--- config.mk ---
export PLATFORM = asap7
export DESIGN_NAME = alu_op_sequencer
export DESIGN_NICKNAME = d
export VERILOG_FILES = /design/src/rtl/alu_op_sequencer.sv
export SDC_FILE = /design/constraint.sdc
export NUM_CORES = 1
export LEC_CHECK = 0
export ABC_AREA = 1
export BUFFER_PORTS_ARGS = -buffer_cell BUFx2_ASAP7_75t_R
export CAP_MARGIN = 20
export CORE_MARGIN = 1
export CORE_UTILIZATION = 50
export CORNER = TC
export CTS_BUF_LIST = BUFx4_ASAP7_75t_R
export DETAILED_ROUTE_END_ITERATION = 12
export PLACE_DENSITY = 0.72
export SLEW_MARGIN = 20
export SYNTH_ARGS = -nofsm -noshare
export SYNTH_HDL_FRONTEND = slang
export SYNTH_SLANG_ARGS = --single-unit
export TNS_END_PERCENT = 30
--- constraint.sdc ---
# times in ps, capacitances in fF
create_clock -name clk -period 380 [get_ports clk]
set_input_delay 95 -clock clk [delete_from_list [all_inputs] [get_ports clk]]
set_output_delay 95 -clock clk [all_outputs]
set_load 2 [all_outputs]
--- src/rtl/alu_op_sequencer.sv ---
// alu_op_sequencer: command FIFO plus a three-state sequencer in front of a
// combinational 16-bit ALU. Each command is popped, driven to the ALU for one
// cycle, and its result is returned over a valid/ready channel. An accumulator
// holds the last ALU result so a command can chain on the previous one.
// Optional macro ALU_SEQ_STATS_EN adds saturating issued/dropped counters.
`timescale 1ns/1ps

module alu_op_sequencer #(
  parameter int W     = 16,
  parameter int DEPTH = 4
) (
  input  logic         clk,
  input  logic         clear,
  input  logic         cmd_valid,
  output logic         cmd_ready,
  input  logic [3:0]   cmd_opcode,
  input  logic [W-1:0] cmd_a,
  input  logic [W-1:0] cmd_b,
  input  logic         cmd_use_acc,
  output logic [3:0]   alu_opcode,
  output logic [W-1:0] alu_in1,
  output logic [W-1:0] alu_in2,
  input  logic [W-1:0] alu_out,
  output logic         res_valid,
  input  logic         res_ready,
  output logic [W-1:0] res_data,
  output logic [3:0]   res_opcode,
  output logic         res_err
`ifdef ALU_SEQ_STATS_EN
  ,
  output logic [15:0]  stat_issued,
  output logic [15:0]  stat_dropped
`endif
);

  localparam int AW = (DEPTH > 1) ? $clog2(DEPTH) : 1;
  localparam int CW = $clog2(DEPTH + 1);
  localparam logic [CW-1:0] FULL_CNT = CW'(DEPTH);

  localparam logic [3:0] OP_NOOP  = 4'h0;
  localparam logic [3:0] OP_ADD   = 4'h1;
  localparam logic [3:0] OP_DIV   = 4'h4;
  localparam logic [3:0] OP_NOT   = 4'h8;
  localparam logic [3:0] OP_RESET = 4'hF;

  typedef enum logic [1:0] {
    ST_IDLE  = 2'd0,
    ST_ISSUE = 2'd1,
    ST_RESP  = 2'd2
  } state_t;

  state_t state_q;

  // Command storage; small enough that a combinational head read is cheap and
  // lets IDLE decode the head on the same edge it pops it.
  logic [3:0]   fifo_op_q  [DEPTH];
  logic [W-1:0] fifo_a_q   [DEPTH];
  logic [W-1:0] fifo_b_q   [DEPTH];
  logic         fifo_acc_q [DEPTH];

  logic [AW-1:0] wr_ptr_q;
  logic [AW-1:0] rd_ptr_q;
  logic [CW-1:0] count_q;

  logic fifo_full;
  logic fifo_empty;
  logic push;
  logic pop;

  logic [3:0]   head_op;
  logic [W-1:0] head_a;
  logic [W-1:0] head_b;
  logic         head_use_acc;
  logic         head_legal;
  logic         head_div0;
  logic         head_dropped;
  logic [W-1:0] head_in1;

  logic [3:0]   alu_opcode_q;
  logic [W-1:0] alu_in1_q;
  logic [W-1:0] alu_in2_q;
  logic         res_valid_q;
  logic [W-1:0] res_data_q;
  logic [3:0]   res_opcode_q;
  logic         res_err_q;
  logic [W-1:0] acc_q;

  // Readiness looks only at fullness, never at a simultaneous pop.
  assign fifo_full  = (count_q == FULL_CNT);
  assign fifo_empty = (count_q == '0);
  assign cmd_ready  = !fifo_full;
  assign push       = cmd_valid && !fifo_full;
  assign pop        = (state_q == ST_IDLE) && !fifo_empty;

  assign head_op      = fifo_op_q[rd_ptr_q];
  assign head_a       = fifo_a_q[rd_ptr_q];
  assign head_b       = fifo_b_q[rd_ptr_q];
  assign head_use_acc = fifo_acc_q[rd_ptr_q];

  // Opcodes the ALU actually executes; NOOP, RESET and 1001-1110 never reach it.
  assign head_legal   = (head_op >= OP_ADD) && (head_op <= OP_NOT);
  assign head_div0    = (head_op == OP_DIV) && (head_b == '0);
  assign head_dropped = head_div0 || ((head_op > OP_NOT) && (head_op != OP_RESET));
  assign head_in1     = head_use_acc ? acc_q : head_a;

  assign alu_opcode = alu_opcode_q;
  assign alu_in1    = alu_in1_q;
  assign alu_in2    = alu_in2_q;
  assign res_valid  = res_valid_q;
  assign res_data   = res_data_q;
  assign res_opcode = res_opcode_q;
  assign res_err    = res_err_q;

  // Write accepted commands into the slot at the write pointer.
  always_ff @(posedge clk) begin
    if (push) begin
      fifo_op_q[wr_ptr_q]  <= cmd_opcode;
      fifo_a_q[wr_ptr_q]   <= cmd_a;
      fifo_b_q[wr_ptr_q]   <= cmd_b;
      fifo_acc_q[wr_ptr_q] <= cmd_use_acc;
    end
  end

  // FIFO pointers and occupancy; pointers wrap naturally since DEPTH is a power of two.
  always_ff @(posedge clk) begin
    if (clear) begin
      wr_ptr_q <= '0;
      rd_ptr_q <= '0;
      count_q  <= '0;
    end else begin
      if (push) wr_ptr_q <= wr_ptr_q + AW'(1);
      if (pop)  rd_ptr_q <= rd_ptr_q + AW'(1);
      case ({push, pop})
        2'b10:   count_q <= count_q + CW'(1);
        2'b01:   count_q <= count_q - CW'(1);
        default: count_q <= count_q;
      endcase
    end
  end

  // Sequencer: decode the head in IDLE, hold the ALU inputs for one ISSUE cycle,
  // then present the captured result until it is consumed.
  always_ff @(posedge clk) begin
    if (clear) begin
      state_q      <= ST_IDLE;
      alu_opcode_q <= OP_NOOP;
      alu_in1_q    <= '0;
      alu_in2_q    <= '0;
      res_valid_q  <= 1'b0;
      res_data_q   <= '0;
      res_opcode_q <= 4'h0;
      res_err_q    <= 1'b0;
      acc_q        <= '0;
    end else begin
      case (state_q)
        ST_IDLE: begin
          if (pop) begin
            if (head_div0) begin
              // Division by zero is answered locally with a flagged all-ones value.
              res_data_q   <= '1;
              res_opcode_q <= OP_DIV;
              res_err_q    <= 1'b1;
              res_valid_q  <= 1'b1;
              state_q      <= ST_RESP;
            end else if (head_legal) begin
              alu_opcode_q <= head_op;
              alu_in1_q    <= head_in1;
              alu_in2_q    <= head_b;
              state_q      <= ST_ISSUE;
            end else if (head_op == OP_RESET) begin
              acc_q <= '0;
            end
          end
        end
        ST_ISSUE: begin
          res_data_q   <= alu_out;
          res_opcode_q <= alu_opcode_q;
          res_err_q    <= 1'b0;
          res_valid_q  <= 1'b1;
          acc_q        <= alu_out;
          alu_opcode_q <= OP_NOOP;
          alu_in1_q    <= '0;
          alu_in2_q    <= '0;
          state_q      <= ST_RESP;
        end
        ST_RESP: begin
          if (res_ready) begin
            res_valid_q <= 1'b0;
            state_q     <= ST_IDLE;
          end
        end
        default: begin
          state_q <= ST_IDLE;
        end
      endcase
    end
  end

`ifdef ALU_SEQ_STATS_EN
  logic [15:0] stat_issued_q;
  logic [15:0] stat_dropped_q;
  logic [15:0] stat_issued_d;
  logic [15:0] stat_dropped_d;
  logic        issue_evt;
  logic        drop_evt;

  assign issue_evt = (state_q == ST_ISSUE);
  assign drop_evt  = pop && head_dropped;

  // Saturating increments for both statistics counters.
  always_comb begin
    stat_issued_d  = stat_issued_q;
    stat_dropped_d = stat_dropped_q;
    if (issue_evt && (stat_issued_q != 16'hFFFF)) stat_issued_d = stat_issued_q + 16'd1;
    if (drop_evt && (stat_dropped_q != 16'hFFFF)) stat_dropped_d = stat_dropped_q + 16'd1;
  end

  // Statistics registers, zeroed together with the rest of the block.
  always_ff @(posedge clk) begin
    if (clear) begin
      stat_issued_q  <= '0;
      stat_dropped_q <= '0;
    end else begin
      stat_issued_q  <= stat_issued_d;
      stat_dropped_q <= stat_dropped_d;
    end
  end

  assign stat_issued  = stat_issued_q;
  assign stat_dropped = stat_dropped_q;
`endif

endmodule

==> key figures, run 1 <==
Clock network
  – CTS tree: built
  – Reg clk slew, reported paths: 18 ps
  – Latest clock arrival within the worst-skew pair: 93 ps
  – # hold bufs at CTS: 0
  – Total clock sinks: 233
  – Cts bufs inserted: 42
  – CTS Buffer Depth: 3
  – Htree depth: 2
  – Clk root buf: BUFx4

Logic synthesis
  – Main area contributors after synthesis: DFFHQNx1 43%, NOR2x1 15%, AO21x1 8.7%
  – Synth top area share: 42.9%
  – Seq/Total Area, Yosys: 42.9%
  – Post-Syn Area per Cell: 0.128 um2
  – Cells after synthesis: 1235
  – Synth Register Bits: 233
  – Distinct cells, synth: 30
  – Main synth FF type: DFFHQNx1
  – Top cells by count, synth: 277 x NOR2x1, 233 x DFFHQNx1, 158 x AO21x1
  – Cell taking the most area after synthesis: DFFHQNx1
  – Top-count cell post-synth: NOR2x1
  – YS warnings: 1
  – Syn Nets: 1292
  – Post-synth ARST share: 0%
  – Post-synth design cell area: 158 um2

Route
  – M3 Wirelength: 1270 um
  – Via Count: 10.4k
  – Routed WL: 2940 um
  – Vias per cell: 6.83
  – Final ANT Viol Nets: 0
  – Wl on M2: 1260 um
  – DR WL/cell: 1.92 um
  – M4 routed wirelength: 280 um
  – Initial DRC Count: 190
  – TritonRoute pass-1 iters: 4
  – # DRC: 0

Placed design
  – Dpl ws: -0.880 ps
  – Cells after DPL: 1432
  – GPL Wtd Cong: 0.550
  – DP Wirelength: 1980 um
  – I/O Buffers: 115
  – Area after DPL: 167 um2

Floorplanning
  – Die H: 19.8 um
  – Chip width: 19.8 um
  – Row cnt: 65
  – I/O pin total: 116
  – Starting Density: 50.9%
  – Die ar.: 392 um2
  – Core area: 311 um2

STA
  – # setup viols final: 8
  – Max Clk Rate: 2620 MHz
  – Crit path time final: 382 ps
  – WHS: 27.0 ps
  – Slew @ Worst Pin: 179 ps
  – Clock Skews: 6.26 ps
  – RSZ-0062 raised after global routing: true
  – Final Cycle Share: 101%
  – Final worst-path setup slack: -2.22 ps
  – Fin. max-slew vios: 0
  – Slew Limit Headroom: 43.9%
  – Final Hold Vio Count: 0

Worst setup path
  – Worst path required time: 458 ps
  – Critical-path maximum fanout: 15
  – R2r worst-path depth: 12
  – WP data arrival: 460 ps
  – Worst R2R End: alu_in2[4]
  – Critical path destination: alu_in2[4]
  – Worst Setup Start Kind: flip-flop
  – Worst setup path class: reg2reg
  – CP Capture Type: flip-flop
  – R2R Setup Slk: -2 ps

Hold path
  – Launch point of the worst hold path: cmd_b[6]
  – Worst min path class: in2reg

Run status
  – Outcome: complete, but fails checks
  – Violated checks: negative setup slack

Global route
  – First-pass GRT wire length: 4570 um
  – Number of global-route vias before repair: 9434
  – Largest net degree at the start of global routing: 75
  – Overflow after GRT: 0
  – Total global-route track usage: 8.86%

Cells and area
  – Area grow syn2layout: 12.0%
  – Design area: 177 um2
  – Antenna diodes: 0
  – Final Core Density: 57.0%
  – Nets: 1427
  – Final non-filler cell total: 1527
  – Layout cell share with drive strength beyond 1: 22.4%

Power and ir drop
  – Maximum vdd drop: 5.28 mV
  – Pwr Density: 20200 mW/mm2
  – Static leakage: 146 nW

Job
  – Max-cap violations: 0
[layer usage]
layer / share of wire, % / track usage [%] / vias up
M1: - / - / 4292
M2: 43 / 22.0 / 5543
M3: 43 / 16.0 / 489
M4: 9.5 / 2.93 / 108
M5: 4.0 / 2.65 / 0
M6: 0 / 0 / 0
M7: 0 / 0 / -
[cells in the final DEF (no fill, tap or decap)]
cell type	Yosys	routed
OR3x1	16	16
OA21x2	20	21
DFFHQNx3	0	1
AOI221x1	1	1
AO21x1	158	158
OR2x2	1	1
BUFx2	50	115
OAI22x1	12	12
BUFx12f	1	3
BUFx3	17	30
OAI21x1	99	99
BUFx10	0	4
INVx2	1	10
NAND3x2	1	1
INVx4	0	2
BUFx4f	5	5
AO32x1	16	16
AND3x1	15	15
INVx1	109	107
NAND3x1	2	2
BUFx6f	10	16
DFFHQNx1	233	232
INVx3	1	1
AOI21x1	65	65
BUFx4	1	63
NAND2x2	1	1
INVx6	0	1
AND2x2	22	22
NAND2x1	82	82
AND4x1	1	1
OR4x1	1	1
OA211x2	16	16
NOR2x1	277	277
[per-stage QoR]
stage / TNS (ps) / power, W
after floorplan: 0 / 0.00276
after global placement: 0 / 0.00293
after detailed placement: -0.880 / 0.00294
after CTS: 0 / 0.00348
after global routing: -355 / 0.00370
final: -13.0 / 0.00357
[worst max-delay path, cell delays in order, from the launching register on]
cell and delay, ps:
DFFHQNx3 98, BUFx12f 34, OAI21x1 17, NOR2x1 18, OAI22x1 19, NOR2x1 25
NAND3x1 33, OAI21x1 19, AOI21x1 16, BUFx6f 24, BUFx6f 26, OAI21x1 14
NOR2x1 13
[power by group]
part           internal [W]  leakage [nW]  switching [W]
registers           0.00117          53.1       0.000189
logic              0.000754          84.8       0.000902
clock network      0.000298          7.98       0.000261
[repair_timing]
item / in CTS / in global routing
setup buffers: 0 / 18
gates cloned: 0 / 6
setup endpoints to repair: 16 / 53
endpoints found under the hold margin: 0 / 0
resized for setup: 2 / 24
pin swaps: 0 / 5
[cell families after synthesis]
family	Yosys count	share of synthesized area [%]
buf+inv	196	7.92
compound gates	387	25.7
flops	233	42.9
simple gates	419	23.4
[how the worst min path moves through the flow]
| stage | end | depth (start not counted) |
|---|---|---|
| floorplan | res_data[10] | 1 |
| global placement | res_data[13] | 1 |
| detailed placement | res_data[12] | 1 |
| CTS | fifo_b_q[1][6] | 2 |
| global route | fifo_a_q[1][8] | 2 |
| finish | fifo_b_q[1][6] | 2 |
[sequential cells by signal, indices dropped and copies added, names as in the netlist, 3 cells and up, named ones only]
name	cells
fifo_a_q	64
fifo_b_q	64
acc_q	16
alu_in1	16
alu_in2	16
fifo_op_q	16
res_data	16
alu_opcode	4
fifo_acc_q	4
res_opcode	4
count_q	3
[layout make-up]
type	count	area (um2)
inverters	112	5.04
fillers	1683	134
clock inverters	8	0.496
well taps	130	3.79
multi-input cells	807	77.9
repair inverters	1	0.0875
clock buffers	63	6.43
repair buffers	173	15.5
flip-flops and latches	233	68.0
Note: power is estimated with default switching activity, not from simulation.
==> run 2: changes to the inputs <==
Settings changed: CORE_MARGIN 1 to 1.2, CORE_UTILIZATION 50 to 25, PLACE_DENSITY 0.72 to 0.43.
==> key figures, run 2 (synthesis gave the netlist of run 1 again) <==
Floorplanning
  – I/O pin total: 116 (unchanged)
  – Die H: 27.6 um (was 19.8 um)
  – Chip width: 27.6 um (was 19.8 um)
  – Row cnt: 92 (was 65)
  – Core area: 624 um2 (was 311 um2)
  – Starting Density: 25.4% (was 50.9%)
  – Die ar.: 759 um2 (was 392 um2)

Cells and area
  – Commonest non-fill, non-tap cells in the layout: 274 x NOR2x1, 231 x DFFHQNx1, 158 x AO21x1, 115 x BUFx2, 108 x INVx1 (was 277 x NOR2x1, 232 x DFFHQNx1, 158 x AO21x1, 115 x BUFx2, 107 x INVx1)
  – Fillers: 2937 (was 1683)
  – Final non-filler cell total: 1645 (was 1527)
  – Layout cell share with drive strength beyond 1: 23.6% (was 22.4%)
  – Antenna diodes: 0 (unchanged)
  – Biggest regs: fifo_a_q (64), fifo_b_q (64) (unchanged)
  – Nets: 1441 (was 1427)
  – Area grow syn2layout: 16.1% (was 12.0%)
  – Commonest non-fill, non-tap cell in the layout: NOR2x1 (unchanged)

Route
  – # DRC: 0 (unchanged)
  – TritonRoute pass-1 iters: 4 (unchanged)
  – Vias per cell: 6.27 (was 6.83)
  – Routed WL: 3630 um (was 2940 um)
  – Initial DRC Count: 141 (was 190)
  – Via Count: 10.3k (was 10.4k)
  – DR WL/cell: 2.21 um (was 1.92 um)
  – Final ANT Viol Nets: 0 (unchanged)

Global route
  – Number of global-route vias before repair: 9719 (was 9434)
  – Total global-route track usage: 5.64% (was 8.86%)
  – Overflow after GRT: 0 (unchanged)
  – Largest net degree at the start of global routing: 75 (unchanged)
  – First-pass GRT wire length: 5460 um (was 4570 um)

Placed design
  – Cells after DPL: 1538 (was 1432)
  – DP Wirelength: 2450 um (was 1980 um)
  – GPL Wtd Cong: 0.522 (was 0.550)
  – I/O Buffers: 115 (unchanged)

Clock network
  – Total clock sinks: 233 (unchanged)
  – Reg clk slew, reported paths: 18 ps (about the same)
  – Cts bufs inserted: 43 (was 42)
  – Htree depth: 2 (unchanged)
  – CTS Buffer Depth: 3 (unchanged)
  – # hold bufs at CTS: 0 (unchanged)
  – CTS tree: built (unchanged)
  – Clk root buf: BUFx4 (unchanged)
  – Latest clock arrival within the worst-skew pair: 100 ps (was 93 ps)

STA
  – Final Hold Vio Count: 0 (unchanged)
  – Max Clk Rate: 2630 MHz (was 2620 MHz)
  – Setup TNS: -1.02 ps (was -13.0 ps)
  – WHS: 21.6 ps (was 27.0 ps)
  – Slew Limit Headroom: 54.8% (was 43.9%)
  – # setup viols final: 2 (was 8)
  – Final Cycle Share: 100% (was 101%)
  – Crit path time final: 381 ps (was 382 ps)
  – Slew @ Worst Pin: 145 ps (was 179 ps)
  – Fin. max-slew vios: 0 (unchanged)
  – RSZ-0062 raised after global routing: true (unchanged)
  – Final worst-path setup slack: -0.861 ps (was -2.22 ps)
  – Clock Skews: 8.69 ps (was 6.26 ps)

Power and ir drop
  – Tot Pwr: 0.00373 W (was 0.00357 W)
  – Static leakage: 153 nW (was 146 nW)
  – Pwr Density: 20300 mW/mm2 (was 20200 mW/mm2)
  – Maximum vdd drop: 5.06 mV (was 5.28 mV)

Worst setup path
  – Worst path required time: 464 ps (was 458 ps)
  – CP Capture Type: flip-flop (unchanged)
  – WP data arrival: 465 ps (was 460 ps)
  – Critical-path maximum fanout: 8 (was 15)
  – Worst Setup Start Kind: flip-flop (unchanged)
  – Worst setup path class: reg2reg (unchanged)

Run status
  – Violated checks: negative setup slack (unchanged)
  – Outcome: complete, but fails checks (unchanged)

Hold path
  – Worst min path class: in2reg (unchanged)

Job
  – Max-cap violations: 0 (unchanged)
## run 2: changes by cell type in the layout (fill, tap and decap cells not counted), sizes merged
cell  before  now
BUF      236  251
INV      121  124
OA21      21   20
## run 2: repair_timing
item	in CTS	in global routing
endpoints found under the setup margin	13	64
resized for setup	1	47
setup buffers	1	21
pin swaps	0	4
gates cloned	0	10
## run 2: worst max-delay path: stages, from the launching register on
cell	delay [ps]
DFFHQNx3	73
BUFx12f	28
INVx8	16
BUFx6f	24
NOR2x1	12
NOR2x1	18
OAI22x1	18
NOR2x1	20
BUFx3	21
AND3x1	30
AOI21x1	14
OAI21x1	24
BUFx3	36
NOR2x1	16
NOR2x1	12
## run 2: where the power goes
part,switching [W],internal [W]
sequential,0.000184,0.00117
combinational,0.000952,0.000841
clock,0.000277,0.000305
## run 2: routing by layer
layer	global-route usage (%)	vias to the layer above	wire length (um)
M7	0	-	0
M6	0	0	0
M5	2.14	0	181
M4	1.80	137	214
M3	9.80	331	1530
M2	14.1	5531	1710
M1	-	4322	-
## run 2: stage by stage
step                      instance area, um2  setup WS, ps  util (%)
after floorplan                          158          42.3         -
after detailed placement                 171         -2.36      27.4
after global placement                   171         -2.71      27.4
after CTS                                178         0.452      28.6
final                                    184        -0.861      29.5
after global routing                     184         -14.0      29.5
## run 2: layout make-up
type / count / area (um2) / share of cell area, %
Multi-Input combinational cell: 806 / 78.5 / 42.7
Timing Repair Buffer: 187 / 18.2 / 9.88
Clock inverter: 11 / 0.671 / 0.365
Tap cell: 231 / 6.74 / 3.67
Inverter: 112 / 5.07 / 2.76
Sequential cell: 233 / 68.0 / 37.0
Clock buffer: 64 / 6.53 / 3.56
Timing Repair inverter: 1 / 0.0729 / 0.0397
## run 2: worst paths after layout
| path | endpoint | slack, ps | start | depth (start not counted) |
|---|---|---|---|---|
| max | alu_in1[13] | -0.9 | flip-flop | 14 |
| min | fifo_a_q[2][0] | 22 | cmd_a[0] | 2 |
| max reg2reg | alu_in1[13] | -0.9 | flip-flop | 14 |
| min reg2reg | res_data[1] | 53 | res_data[1] | 1 |
==> run 3: changes to the inputs <==
Clock period 380 ps to 480 ps, I/O delays scaled along.
==> key figures, run 3 (synthesis gave the netlist of run 1 again) <==
Run status
  – Outcome: complete, no violations (was complete, but fails checks)

Worst setup path
  – Critical-path maximum fanout: 68 (was 8)
  – CP Capture Type: flip-flop (unchanged)
  – Worst path required time: 572 ps (was 464 ps)
  – Worst R2R End: alu_in2[8] (was alu_in1[13])
  – Critical path destination: alu_in2[8] (was alu_in1[13])
  – Worst Setup Start Kind: flip-flop (unchanged)
  – Worst setup path class: reg2reg (unchanged)
  – Worst path top cell family by delay: simple AND/OR/NAND/NOR gates (was buffers and inverters)
  – WP data arrival: 521 ps (was 465 ps)
  – R2r worst-path depth: 11 (was 14)
  – Worst path depth: 11 (was 14)
  – Critical Path Max Stage Delay: 81 ps (was 73 ps)
  – Most used cell, CP: NOR2x1 (unchanged)
  – Slowest CP cell: DFFHQNx3 (unchanged)
  – Worst Path Buf+Inv: 2 (was 5)
  – CP cell instances: BUFx10 > OAI21x1 > NOR2x1 > OAI22x1 > NOR2x1 > NAND3x1 > OAI21x1 > AOI21x1 > BUFx3 > AND2x2 > NOR2x1 (was BUFx12f > INVx8 > BUFx6f > NOR2x1 > NOR2x1 > OAI22x1 > NOR2x1 > BUFx3 > AND3x1 > AOI21x1 > OAI21x1 > BUFx3 > NOR2x1 > NOR2x1)
  – R2R Setup Slk: 51 ps (was -0.9 ps)

Clock network
  – CTS Buffer Depth: 3 (unchanged)
  – Total clock sinks: 233 (unchanged)
  – Clk root buf: BUFx4 (unchanged)
  – # hold bufs at CTS: 0 (unchanged)
  – Latest clock arrival within the worst-skew pair: 99 ps (was 100 ps)
  – CTS tree: built (unchanged)
  – Cts bufs inserted: 45 (was 43)
  – Htree depth: 2 (unchanged)
  – Post-cts resize count: 0 (was 1)
  – Reg clk slew, reported paths: 18 ps (about the same)
  – Post-CTS Setup Bufs: 0 (was 1)

Global route
  – Number of global-route vias before repair: 9555 (was 9719)
  – Overflow after GRT: 0 (unchanged)
  – Largest net degree at the start of global routing: 75 (unchanged)
  – Total global-route track usage: 5.68% (was 5.64%)
  – First-pass GRT wire length: 5470 um (was 5460 um)

Power and ir drop
  – Pwr Density: 15700 mW/mm2 (was 20300 mW/mm2)
  – Tot Pwr: 0.00276 W (was 0.00373 W)
  – Static leakage: 139 nW (was 153 nW)
  – Maximum vdd drop: 3.48 mV (was 5.06 mV)

Cells and area
  – Layout cell share with drive strength beyond 1: 20.5% (was 23.6%)
  – Commonest non-fill, non-tap cells in the layout: 277 x NOR2x1, 232 x DFFHQNx1, 158 x AO21x1, 115 x BUFx2, 108 x INVx1 (was 274 x NOR2x1, 231 x DFFHQNx1, 158 x AO21x1, 115 x BUFx2, 108 x INVx1)
  – Design area: 176 um2 (was 184 um2)
  – Nets: 1395 (was 1441)
  – Biggest regs: fifo_a_q (64), fifo_b_q (64) (unchanged)
  – Antenna diodes: 0 (unchanged)
  – Area grow syn2layout: 11.3% (was 16.1%)
  – Commonest non-fill, non-tap cell in the layout: NOR2x1 (unchanged)

STA
  – Clock Skews: 7.14 ps (was 8.69 ps)
  – # setup viols final: 0 (was 2)
  – Crit path time final: 429 ps (was 381 ps)
  – Slew Limit Headroom: 47.2% (was 54.8%)
  – Setup TNS: 0 ps (was -1.02 ps)
  – Slew @ Worst Pin: 169 ps (was 145 ps)
  – Fin. max-slew vios: 0 (unchanged)
  – Final Cycle Share: 89.4% (was 100%)
  – Final worst-path setup slack: 50.7 ps (was -0.861 ps)
  – Max Clk Rate: 2330 MHz (was 2630 MHz)
  – Final Hold Vio Count: 0 (unchanged)
  – RSZ-0062 raised after global routing: false (was true)

Route
  – Final ANT Viol Nets: 0 (unchanged)
  – # DRC: 0 (unchanged)
  – Via Count: 10.2k (was 10.3k)
  – Routed WL: 3560 um (was 3630 um)
  – DR WL/cell: 2.23 um (was 2.21 um)
  – TritonRoute pass-1 iters: 4 (unchanged)
  – Vias per cell: 6.36 (was 6.27)
  – Initial DRC Count: 110 (was 141)

Placed design
  – GPL Wtd Cong: 0.529 (was 0.522)
  – Dpl ws: 54.3 ps (was -2.36 ps)
  – DP Wirelength: 2450 um (about the same)
  – Area after DPL: 169 um2 (was 171 um2)
  – I/O Buffers: 115 (unchanged)

Hold path
  – Hold Path Stages: 2 (unchanged)
  – Worst min path class: in2reg (unchanged)

Job
  – Max-cap violations: 0 (unchanged)

Floorplanning
  – Core area: 624 um2 (unchanged)
  – Chip width: 27.6 um (unchanged)
  – Starting Density: 25.4% (unchanged)
  – Row cnt: 92 (unchanged)
  – Die ar.: 759 um2 (unchanged)
  – I/O pin total: 116 (unchanged)
  – Die H: 27.6 um (unchanged)
==> run 3: per-stage QoR <==
step	instances	hold slack, ps	utilization, %
after detailed placement	1522	52.9	27.1
after CTS	1596	38.8	28.2
after floorplan	1235	51.4	-
final	1596	47.2	28.2
after global placement	1522	52.6	27.1
after global routing	1596	35.6	28.2
==> run 3: layer usage <==
metal / global-route usage, % / wire length, um / vias up
M1: - / - / 4226
M2: 14.3 / 1690 / 5464
M3: 9.86 / 1470 / 333
M4: 1.91 / 233 / 133
M5: 1.99 / 166 / 0
M6: 0 / 0 / 0
M7: 0 / 0 / -
==> run 3: worst min path at each step <==
stage                      start               to  slack, ps
floorplan           res_data[10]     res_data[10]         51
global placement     res_data[5]      res_data[5]         53
detailed placement  res_data[15]     res_data[15]         53
CTS                     cmd_b[2]   fifo_b_q[3][2]         39
global route            cmd_b[7]   fifo_b_q[3][7]         36
finish                 cmd_b[10]  fifo_b_q[1][10]         47
==> run 3: cell type report <==
| cell class | instances | area [um2] |
|---|---|---|
| clock inverter | 7 | 0.452 |
| fill | 2859 | 448 |
| sequential | 233 | 68.0 |
| timing repair buffer | 140 | 11.4 |
| clock buffer | 67 | 6.84 |
| tap | 231 | 6.74 |
| inverter | 112 | 5.02 |
| multi-input combinational | 806 | 77.8 |
==> run 3: power by group <==
part	switching (W)	leakage (nW)	internal (W)	total, W
clock	0.000220	8.43	0.000250	0.000470
combinational	0.000699	77.1	0.000516	0.00122
sequential	0.000147	53.1	0.000926	0.00107
